===== src/rtl/uart_reg_pkg.sv =====
// Shared definitions for the UART register sequencer: register offsets,
// FSM state encoding, register-select codes and bit positions.
package uart_reg_pkg;

    localparam logic [11:0] OFS_TXDATA  = 12'h000;
    localparam logic [11:0] OFS_RXDATA  = 12'h004;
    localparam logic [11:0] OFS_CTRL    = 12'h008;
    localparam logic [11:0] OFS_BAUDDIV = 12'h00C;
    localparam logic [11:0] OFS_STATUS  = 12'h010;
    localparam logic [11:0] OFS_IRQEN   = 12'h014;

    typedef enum logic [2:0] {
        ST_IDLE,
        ST_WR,
        ST_WR_WAIT,
        ST_RD,
        ST_RD_HOLD
    } uart_reg_state_e;

    typedef enum logic [2:0] {
        SEL_TXDATA,
        SEL_RXDATA,
        SEL_CTRL,
        SEL_BAUDDIV,
        SEL_STATUS,
        SEL_IRQEN,
        SEL_NONE
    } uart_reg_sel_e;

    localparam int CTRL_TX_EN    = 3;
    localparam int CTRL_RX_EN    = 2;
    localparam int CTRL_PAR_EN   = 1;
    localparam int CTRL_PAR_ODD  = 0;

    localparam int STAT_OVR      = 4;
    localparam int STAT_RX_FULL  = 3;
    localparam int STAT_RX_EMPTY = 2;
    localparam int STAT_TX_FULL  = 1;
    localparam int STAT_TX_EMPTY = 0;

    localparam int IRQ_OVR       = 3;
    localparam int IRQ_RX_FULL   = 2;
    localparam int IRQ_RX_AVAIL  = 1;
    localparam int IRQ_TX_EMPTY  = 0;

endpackage


===== src/rtl/uart_irq_status.sv =====
// Sticky overrun flag and the registered, enable-masked interrupt output.
module uart_irq_status
    import uart_reg_pkg::*;
(
    input  logic       pclk,
    input  logic       prst,
    input  logic       rx_overrun,
    input  logic       ovr_clr,
    input  logic [3:0] irqen,
    input  logic       rx_full,
    input  logic       rx_empty,
    input  logic       tx_empty,
    output logic       ovr,
    output logic       irq
);

    logic       ovr_d, ovr_q;
    logic       irq_d, irq_q;
    logic [3:0] src;

    always_comb begin
        // NOTE: every combinational output gets a default first so no latch is inferred.
        src = '0;
        src[IRQ_OVR]      = ovr_q;
        src[IRQ_RX_FULL]  = rx_full;
        src[IRQ_RX_AVAIL] = ~rx_empty;
        src[IRQ_TX_EMPTY] = tx_empty;

        // A new overrun in the same cycle as the STATUS-read clear must not be lost.
        ovr_d = ovr_q;
        if (rx_overrun) begin
            ovr_d = 1'b1;
        end else if (ovr_clr) begin
            ovr_d = 1'b0;
        end

        irq_d = |(irqen & src);
    end

    // NOTE: state registers use non-blocking assignments so all flops update together.
    always_ff @(posedge pclk or posedge prst) begin
        if (prst) begin
            ovr_q <= 1'b0;
            irq_q <= 1'b0;
        end else begin
            ovr_q <= ovr_d;
            irq_q <= irq_d;
        end
    end

    assign ovr = ovr_q;
    assign irq = irq_q;

endmodule


===== src/rtl/uart_reg_ctrl.sv =====
// Register bank and access sequencer behind the UART APB slave: decodes
// writes/reads, drives the FIFO push/pop ports and returns ack/error pulses.
module uart_reg_ctrl
    import uart_reg_pkg::*;
#(
    parameter int          ADDR_W      = 12,
    parameter int          DATA_W      = 32,
    parameter int          TX_WAIT_MAX = 16,
    parameter logic [15:0] BAUD_RST    = 16'd27
) (
    input  logic              pclk,
    input  logic              prst,
    input  logic [ADDR_W-1:0] waddr,
    input  logic [DATA_W-1:0] wdata,
    input  logic              wr_en,
    input  logic [ADDR_W-1:0] raddr,
    input  logic              rd_en,
    output logic [DATA_W-1:0] rdata,
    output logic              rack,
    output logic              wack,
    output logic              raddrerr,
    output logic              waddrerr,
    input  logic              tx_full,
    input  logic              tx_empty,
    input  logic              rx_full,
    input  logic              rx_empty,
    input  logic [7:0]        rx_data,
    input  logic              rx_overrun,
    output logic              tx_push,
    output logic [7:0]        tx_data,
    output logic              rx_pop,
    output logic [3:0]        ctrl,
    output logic [15:0]       baud_div,
    output logic              irq
);

    localparam int CNT_W = (TX_WAIT_MAX > 1) ? $clog2(TX_WAIT_MAX) : 1;

    uart_reg_state_e   state_d, state_q;
    uart_reg_sel_e     sel;
    logic [ADDR_W-1:0] addr_d, addr_q;
    logic [15:0]       wdata_d, wdata_q;
    logic [CNT_W-1:0]  wait_cnt_d, wait_cnt_q;
    logic [DATA_W-1:0] rdata_d, rdata_q;
    logic              rack_d, rack_q, raddrerr_d, raddrerr_q;
    logic              wack_d, wack_q, waddrerr_d, waddrerr_q;
    logic              tx_push_d, tx_push_q, rx_pop_d, rx_pop_q;
    logic [7:0]        tx_data_d, tx_data_q;
    logic [3:0]        ctrl_d, ctrl_q, irqen_d, irqen_q;
    logic [15:0]       baud_d, baud_q;
    logic              ovr_clr_d, ovr_clr_q;
    logic              ovr;
    logic [4:0]        status;
    logic              unused_wdata;

    // Only the low 16 bits of any register are implemented.
    assign unused_wdata = ^wdata[DATA_W-1:16];

    function automatic uart_reg_sel_e reg_decode(input logic [ADDR_W-1:0] a);
        if (a == ADDR_W'(OFS_TXDATA))  return SEL_TXDATA;
        if (a == ADDR_W'(OFS_RXDATA))  return SEL_RXDATA;
        if (a == ADDR_W'(OFS_CTRL))    return SEL_CTRL;
        if (a == ADDR_W'(OFS_BAUDDIV)) return SEL_BAUDDIV;
        if (a == ADDR_W'(OFS_STATUS))  return SEL_STATUS;
        if (a == ADDR_W'(OFS_IRQEN))   return SEL_IRQEN;
        return SEL_NONE;
    endfunction

    always_comb begin
        status = '0;
        status[STAT_OVR]      = ovr;
        status[STAT_RX_FULL]  = rx_full;
        status[STAT_RX_EMPTY] = rx_empty;
        status[STAT_TX_FULL]  = tx_full;
        status[STAT_TX_EMPTY] = tx_empty;
    end

    always_comb begin
        sel        = reg_decode(addr_q);
        state_d    = state_q;
        addr_d     = addr_q;
        wdata_d    = wdata_q;
        wait_cnt_d = wait_cnt_q;
        rdata_d    = '0;
        rack_d     = 1'b0;
        raddrerr_d = 1'b0;
        wack_d     = 1'b0;
        waddrerr_d = 1'b0;
        tx_push_d  = 1'b0;
        tx_data_d  = '0;
        rx_pop_d   = 1'b0;
        ovr_clr_d  = 1'b0;
        ctrl_d     = ctrl_q;
        baud_d     = baud_q;
        irqen_d    = irqen_q;

        case (state_q)
            ST_IDLE: begin
                // Write wins a tie; the held rd_en is served on a later pass.
                if (wr_en) begin
                    addr_d  = waddr;
                    wdata_d = wdata[15:0];
                    state_d = ST_WR;
                end else if (rd_en) begin
                    addr_d  = raddr;
                    state_d = ST_RD;
                end
            end
            ST_WR: begin
                state_d = ST_IDLE;
                wack_d  = 1'b1;
                case (sel)
                    SEL_TXDATA: begin
                        if (tx_full) begin
                            wack_d     = 1'b0;
                            wait_cnt_d = '0;
                            state_d    = ST_WR_WAIT;
                        end else begin
                            tx_push_d = 1'b1;
                            tx_data_d = wdata_q[7:0];
                        end
                    end
                    SEL_CTRL:    ctrl_d  = wdata_q[3:0];
                    SEL_BAUDDIV: baud_d  = wdata_q;
                    SEL_IRQEN:   irqen_d = wdata_q[3:0];
                    default:     waddrerr_d = 1'b1;
                endcase
            end
            ST_WR_WAIT: begin
                if (!tx_full) begin
                    tx_push_d = 1'b1;
                    tx_data_d = wdata_q[7:0];
                    wack_d    = 1'b1;
                    state_d   = ST_IDLE;
                end else if (wait_cnt_q == CNT_W'(TX_WAIT_MAX - 1)) begin
                    wack_d     = 1'b1;
                    waddrerr_d = 1'b1;
                    state_d    = ST_IDLE;
                end else begin
                    wait_cnt_d = wait_cnt_q + CNT_W'(1);
                end
            end
            ST_RD: begin
                rack_d  = 1'b1;
                state_d = ST_RD_HOLD;
                case (sel)
                    SEL_RXDATA: begin
                        rdata_d  = rx_empty ? '0 : DATA_W'(rx_data);
                        rx_pop_d = ~rx_empty;
                    end
                    SEL_CTRL:    rdata_d = DATA_W'(ctrl_q);
                    SEL_BAUDDIV: rdata_d = DATA_W'(baud_q);
                    SEL_STATUS: begin
                        rdata_d   = DATA_W'(status);
                        ovr_clr_d = 1'b1;
                    end
                    SEL_IRQEN:   rdata_d = DATA_W'(irqen_q);
                    default:     raddrerr_d = 1'b1;
                endcase
            end
            ST_RD_HOLD: begin
                // rd_en is a level; one access phase must yield exactly one rack/pop.
                if (!rd_en) begin
                    state_d = ST_IDLE;
                end
            end
            default: state_d = ST_IDLE;
        endcase
    end

    always_ff @(posedge pclk or posedge prst) begin
        if (prst) begin
            state_q    <= ST_IDLE;
            addr_q     <= '0;
            wdata_q    <= '0;
            wait_cnt_q <= '0;
            rdata_q    <= '0;
            rack_q     <= 1'b0;
            raddrerr_q <= 1'b0;
            wack_q     <= 1'b0;
            waddrerr_q <= 1'b0;
            tx_push_q  <= 1'b0;
            tx_data_q  <= '0;
            rx_pop_q   <= 1'b0;
            ovr_clr_q  <= 1'b0;
            ctrl_q     <= '0;
            baud_q     <= BAUD_RST;
            irqen_q    <= '0;
        end else begin
            state_q    <= state_d;
            addr_q     <= addr_d;
            wdata_q    <= wdata_d;
            wait_cnt_q <= wait_cnt_d;
            rdata_q    <= rdata_d;
            rack_q     <= rack_d;
            raddrerr_q <= raddrerr_d;
            wack_q     <= wack_d;
            waddrerr_q <= waddrerr_d;
            tx_push_q  <= tx_push_d;
            tx_data_q  <= tx_data_d;
            rx_pop_q   <= rx_pop_d;
            ovr_clr_q  <= ovr_clr_d;
            ctrl_q     <= ctrl_d;
            baud_q     <= baud_d;
            irqen_q    <= irqen_d;
        end
    end

    uart_irq_status u_irq_status (
        .pclk       (pclk),
        .prst       (prst),
        .rx_overrun (rx_overrun),
        .ovr_clr    (ovr_clr_q),
        .irqen      (irqen_q),
        .rx_full    (rx_full),
        .rx_empty   (rx_empty),
        .tx_empty   (tx_empty),
        .ovr        (ovr),
        .irq        (irq)
    );

    assign rdata    = rdata_q;
    assign rack     = rack_q;
    assign raddrerr = raddrerr_q;
    assign wack     = wack_q;
    assign waddrerr = waddrerr_q;
    assign tx_push  = tx_push_q;
    assign tx_data  = tx_data_q;
    assign rx_pop   = rx_pop_q;
    assign ctrl     = ctrl_q;
    assign baud_div = baud_q;

endmodule

===== config.mk =====
export PLATFORM = ihp-sg13g2
export DESIGN_NAME = uart_reg_ctrl
export DESIGN_NICKNAME = d
export VERILOG_FILES = /design/src/rtl/uart_reg_pkg.sv /design/src/rtl/uart_irq_status.sv /design/src/rtl/uart_reg_ctrl.sv
export SDC_FILE = /design/constraint.sdc
export NUM_CORES = 1
export LEC_CHECK = 0
export BUFFER_PORTS_ARGS = -buffer_cell sg13g2_buf_2
export CORE_UTILIZATION = 55
export CTS_CLUSTER_DIAMETER = 150
export DETAILED_ROUTE_END_ITERATION = 10
export PLACE_DENSITY = 0.87
export SYNTH_ARGS = -nofsm -noshare
export SYNTH_HDL_FRONTEND = slang
export SYNTH_SLANG_ARGS = --single-unit

===== constraint.sdc =====
create_clock -name pclk -period 6.6 [get_ports pclk]
set_input_delay 0.99 -clock pclk [delete_from_list [all_inputs] [get_ports pclk]]
set_output_delay 0.99 -clock pclk [all_outputs]
set_load 0.05 [all_outputs]

==> results of run 1 <==
registers in the layout, summed over array words and instances, names as in the netlist, 3 cells and up:
| signal | flops |
|---|---|
| rdata | 16 |
| wdata_q | 16 |
| irqen_q | 4 |
| tx_data | 8 |
| state_q | 3 |
| ctrl | 4 |
| baud_div | 16 |
| wait_cnt_q | 4 |
| addr_q | 12 |
routing by layer:
| layer | wire (µm) | track usage |
|---|---|---|
| Metal5 | 17 | 0 |
| Metal3 | 6170 | 0.131 |
| Metal4 | 273 | 0.000815 |
| Metal2 | 7240 | 0.208 |
worst max-delay path: stages:
cell and delay (ns):
buf_2 0.06, inv_1 0.14, buf_1 0.24, buf_1 0.25, buf_1 0.24, buf_1 0.25
placed cells by master (no fill, tap or decap), types with 2 or more instances in the layout:
cell and count:
a21o_1 7, a21oi_1 31, a22oi_1 8, and2_1 9, and3_1 5, and4_1 3
buf_1 29, buf_2 107, buf_8 16, dfrbpq_1 92, inv_1 22, mux2_1 38
mux2_2 6, nand2_1 15, nand2b_1 3, nand3_1 7, nand3b_1 5, nand4_1 4
nor2_1 24, nor2b_1 18, nor3_1 10, nor4_1 4, nor4_2 2, o21ai_1 13
or2_1 2, or3_2 2, tielo 16
layout make-up:
type,instances,area [µm²],share of cell area
tie,16,116,0.0132
sequential,92,4510,0.511
clock buffer,17,392,0.0444
inverter,18,98.0,0.0111
clock inverter,4,21.8,0.00247
timing repair buffer,136,1180,0.134
multi-input combinational,220,2500,0.284
power by group through the flow:
stage	logic, mW	registers [mW]	clock network [mW]
floorplan	0.218	0.989	0
global placement	0.299	0.979	0
detailed placement	0.309	0.984	0
global route	0.344	0.987	0.346
CTS	0.311	0.976	0.325
finish	0.313	0.976	0.319
cell families after synthesis:
logic type,after synthesis,synth area share
compound gates,59,0.0781
xor+xnor,1,0.00197
buf+inv,49,0.0461
flops,92,0.613
mux,44,0.110
other cells,1,0.000986
simple gates,116,0.150
final timing paths:
| check | from | end |
|---|---|---|
| max | prst | baud_div[8] |
| min | baud_div[8] | rdata[8] |
| max in group pclk | addr_q[11] | baud_div[10] |
| min in group asynchronous | prst | addr_q[10] |
| max reg2reg | addr_q[11] | baud_div[10] |
| min reg2reg | baud_div[8] | rdata[8] |
metrics by stage:
stage | setup slack [ns] | instances
after floorplan | 3.81 | 377
after global placement | 4.30 | 482
after detailed placement | 4.25 | 482
after CTS | 4.59 | 503
after global routing | 4.52 | 503
final | 4.61 | 503
==> impl_metrics.env, run 1 <==
export IMPL_fin_area_um2=8820
export IMPL_drt_iter0_drc=166
export IMPL_cp_required_ns=6.76
export IMPL_postCtsSetupRepairBufs=0
export IMPL_synth_seq_area_share=0.613
export IMPL_viasPerCell=5.87
export IMPL_cts_tree="done"
export IMPL_ctsHoldBuffers=0
export IMPL_start_kind="primary input"
export IMPL_worstSkewPairLatency_ns=0.34
export IMPL_worstMarginPinSlew_ns=0.448
export IMPL_tap_cells=0
export IMPL_n_antenna_cell=0
export IMPL_wl_mm=13.7
export IMPL_p_total_mw=1.61
export IMPL_ctsRootBufferMaster="buf_4"
export IMPL_ff2ff_setup_slack_ns=4.69
export IMPL_row_count=30
export IMPL_hold_slack_ns=0.285
export IMPL_synth_seq_cells=92
export IMPL_leakage_nw=324
export IMPL_vias=2951
export IMPL_final_layout_size_suffix_gt1_frac=0.270
export IMPL_finalHoldViolCount=0
export IMPL_powerDensity_nw_per_um2=182
export IMPL_antenna_left=0
export IMPL_die_area_um2=22700
export IMPL_grt_pass1_vias=3111
export IMPL_peakVddDrop_mv=2.05
export IMPL_wl_per_cell_um=27.2
export IMPL_grt_pass1_wl_mm=20.8
export IMPL_violations="max-fanout violations"
export IMPL_syn_area_um2=7360
export IMPL_drc=0
export IMPL_p_sw_frac=0.234
export IMPL_clkSinkCount=92
export IMPL_antenna_found_initial=0
export IMPL_yosysTopAreaCell="dfrbpq_1"
export IMPL_power_internal_mw=1.23
export IMPL_placed_area_um2=8410
export IMPL_first_pass_iters=4
export IMPL_synth_commonest_cells="dfrbpq_1, mux2_1, a21oi_1, buf_1, nor2_1"
export IMPL_track_usage=0.0828
export IMPL_setup_viol=0
export IMPL_fin_crit_sh=0.302
export IMPL_rsz0062_at_grt="false"
export IMPL_reg2reg_depth=6
export IMPL_hold_class="reg -> reg"
export IMPL_whs_path_depth=1
export IMPL_gp_congestion=0.550
export IMPL_worstPathArrival_ns=2.15
export IMPL_port_buffers=107
export IMPL_fmax_mhz=502
export IMPL_numCtsBuffers=17
export IMPL_gr_total_overflow=0
export IMPL_cts_buffer_depth=2
export IMPL_worstSetupPathType="in -> async"
export IMPL_synthFlopType="dfrbpq_1"
export IMPL_path_max_fanout=8
export IMPL_clk_pin_slew_worst_paths_ns=0.04
export IMPL_synth_area_per_cell_um2=20.3
export IMPL_final_max_slew_viol_count=0
export IMPL_fillers=605
export IMPL_tns_ns=0
export IMPL_nets=574
export IMPL_ioPinCount=140
export IMPL_status="finished with violations"
export IMPL_synth_area_leaders="dfrbpq_1, mux2_1, a21oi_1"
export IMPL_yosysUniqueCellTypes=30
export IMPL_p_clk_frac=0.199
export IMPL_finalCriticalPeriod_ns=1.99
export IMPL_start_util=0.563
export IMPL_switchingPower_mw=0.376
export IMPL_seq_power_share=0.607
export IMPL_die_y_um=151
export IMPL_final_core_util=0.675
export IMPL_power_frac_comb=0.195
export IMPL_synthCells=362
export IMPL_htree_levels=4
export IMPL_area_growth_pct=19.9
export IMPL_maxSlewHeadroom=0.821
export IMPL_cap_violations=0
export IMPL_synth_top_area_frac=0.613
export IMPL_yosysMostFrequentCell="dfrbpq_1"
export IMPL_dp_hpwl_mm=11.0
export IMPL_skew_ns=0.00299
export IMPL_synth_warnings=1
export IMPL_coreArea_um2=13100
export IMPL_die_w_um=151
export IMPL_cts_resized_gates=0
export IMPL_grt_max_degree=17
export IMPL_endpoint_kind="asynchronous set/reset pin"
export IMPL_drv_fanout=1
No activity file was read; power rests on OpenSTA's default activity.
==> inputs of run 2 (changes only) <==
Settings changed: CORE_UTILIZATION 55 to 47, PLACE_DENSITY 0.87 to 0.78.
Clock period 6.6 ns to 1.8 ns, I/O delays scaled along.
==> impl_metrics.env, run 2 (synthesized netlist as in run 1, its figures left out) <==
export IMPL_path_max_fanout=8
export IMPL_p_total_mw=5.90
export IMPL_worstMarginPinSlew_ns=0.512
export IMPL_ioPinCount=140
export IMPL_fmax_mhz=616
export IMPL_grt_pass1_wl_mm=21.9
export IMPL_row_count=32
export IMPL_grt_max_degree=17
export IMPL_cp_required_ns=2.02
export IMPL_nets=580
export IMPL_placed_area_um2=8470
export IMPL_cts_buffer_depth=2
export IMPL_antenna_left=0
export IMPL_dp_hpwl_mm=11.2
export IMPL_die_area_um2=25600
export IMPL_worstSkewPairLatency_ns=0.33
export IMPL_cp_num_buf_inv=1
export IMPL_powerDensity_nw_per_um2=664
export IMPL_wl_metal3_mm=6.69
export IMPL_viasPerCell=5.89
export IMPL_postCtsSetupRepairBufs=0
export IMPL_ctsHoldBuffers=0
export IMPL_n_antenna_cell=0
export IMPL_wl_metal2_mm=7.01
export IMPL_coreArea_um2=15100
export IMPL_seqCellArea_um2=4510
export IMPL_worstPathArrival_ns=1.84
export IMPL_setup_viol=0
export IMPL_first_pass_iters=4
export IMPL_wl_per_cell_um=27.4
export IMPL_skew_ns=0.00484
export IMPL_leakage_nw=446
export IMPL_drt_iter0_drc=187
export IMPL_grt_pass1_vias=3176
export IMPL_pre_cts_ws_ns=0.181
export IMPL_max_stage_delay_ns=0.42
export IMPL_antenna_found_initial=0
export IMPL_multi_input_area_um2=2500
export IMPL_numCtsBuffers=17
export IMPL_clkSinkCount=92
export IMPL_drc=0
export IMPL_wl_mm=13.9
export IMPL_vias=2997
export IMPL_hold_class="in -> reg"
export IMPL_track_usage=0.0753
export IMPL_cts_tree="done"
export IMPL_clk_pin_slew_worst_paths_ns=0.04
export IMPL_maxSlewHeadroom=0.796
export IMPL_status="finished with violations"
export IMPL_fillers=763
export IMPL_cts_resized_gates=0
export IMPL_rsz0062_at_grt="false"
export IMPL_area_growth_pct=20.7
export IMPL_critPathTopFamily="simple AND/OR/NAND/NOR gates"
export IMPL_drv_fanout=1
export IMPL_gr_total_overflow=0
export IMPL_fin_area_um2=8880
export IMPL_fin_crit_sh=0.901
export IMPL_final_layout_size_suffix_gt1_frac=0.273
export IMPL_layout_common_cells="buf_2, dfrbpq_1, mux2_1"
export IMPL_start_kind="flip-flop"
export IMPL_worstSetupPathType="reg -> reg"
export IMPL_tns_ns=0
export IMPL_cap_violations=0
export IMPL_crit_slowest_cell="nor4_2"
export IMPL_gp_congestion=0.564
export IMPL_port_buffers=107
export IMPL_die_w_um=160
export IMPL_endpoint_kind="flip-flop"
export IMPL_violations="max-fanout violations"
export IMPL_final_max_slew_viol_count=0
export IMPL_final_common_cell="buf_2"
export IMPL_die_y_um=160
export IMPL_finalCriticalPeriod_ns=1.62
export IMPL_peakVddDrop_mv=9.13
export IMPL_finalHoldViolCount=0
export IMPL_start_util=0.487
export IMPL_tap_cells=0
export IMPL_ctsRootBufferMaster="buf_4"
export IMPL_wl_metal4_um=230
export IMPL_layout_setup_ws_ns=0.178
export IMPL_htree_levels=4
export IMPL_worstPathCellList="or4_2 > or3_2 > nor4_2 > buf_8 > mux2_2"
[run 2: cell types whose count changed in the layout (fill, tap and decap cells not counted)]
cell	previous run	this run
buf_2	107	108
buf_8	16	17
buf_1	29	33
inv_2	0	1
inv_1	22	21
[run 2: layout make-up]
class,count,area share
Clock buffer,17,0.0441
Multi-Input combinational cell,220,0.282
Inverter,18,0.0112
Clock inverter,4,0.00245
Timing Repair Buffer,142,0.140
Tie cell,16,0.0131
Sequential cell,92,0.507
[run 2: power breakdown]
group / switching, mW / internal [mW]
Clock: 0.486 / 0.676
Combinational: 0.668 / 0.490
Sequential: 0.218 / 3.36
Total: 1.37 / 4.52
[run 2: final timing paths]
| check | slack, ns | from | endpoint | depth (start not counted) |
|---|---|---|---|---|
| max in group asynchronous | 1.11 | prst | rdata[15] | 4 |
| max | 0.18 | addr_q[11] | baud_div[13] | 5 |
| min in group asynchronous | 0.17 | prst | addr_q[2] | 2 |
| min | 0.10 | rx_overrun | u_irq_status.ovr | 2 |
| min reg2reg | 0.28 | baud_div[13] | rdata[13] | 1 |
| max reg2reg | 0.18 | addr_q[11] | baud_div[13] | 5 |
[run 2: metal layers]
metal	share of wire	GRT usage	vias to the layer above
Metal5	0	0	-
Metal3	0.48	0.127	51
Metal1	-	-	1588
Metal4	0.017	0	0
Metal2	0.50	0.179	1358
[run 2: stage by stage]
stage          instances  utilization  hold slack (ns)
6_report             509        0.588            0.103
5_1_grt              509        0.588           0.0812
4_1_cts              509        0.588           0.0930
3_5_place_dp         488        0.561            0.278
3_3_place_gp         488        0.561            0.279
2_1_floorplan        377            -            0.269
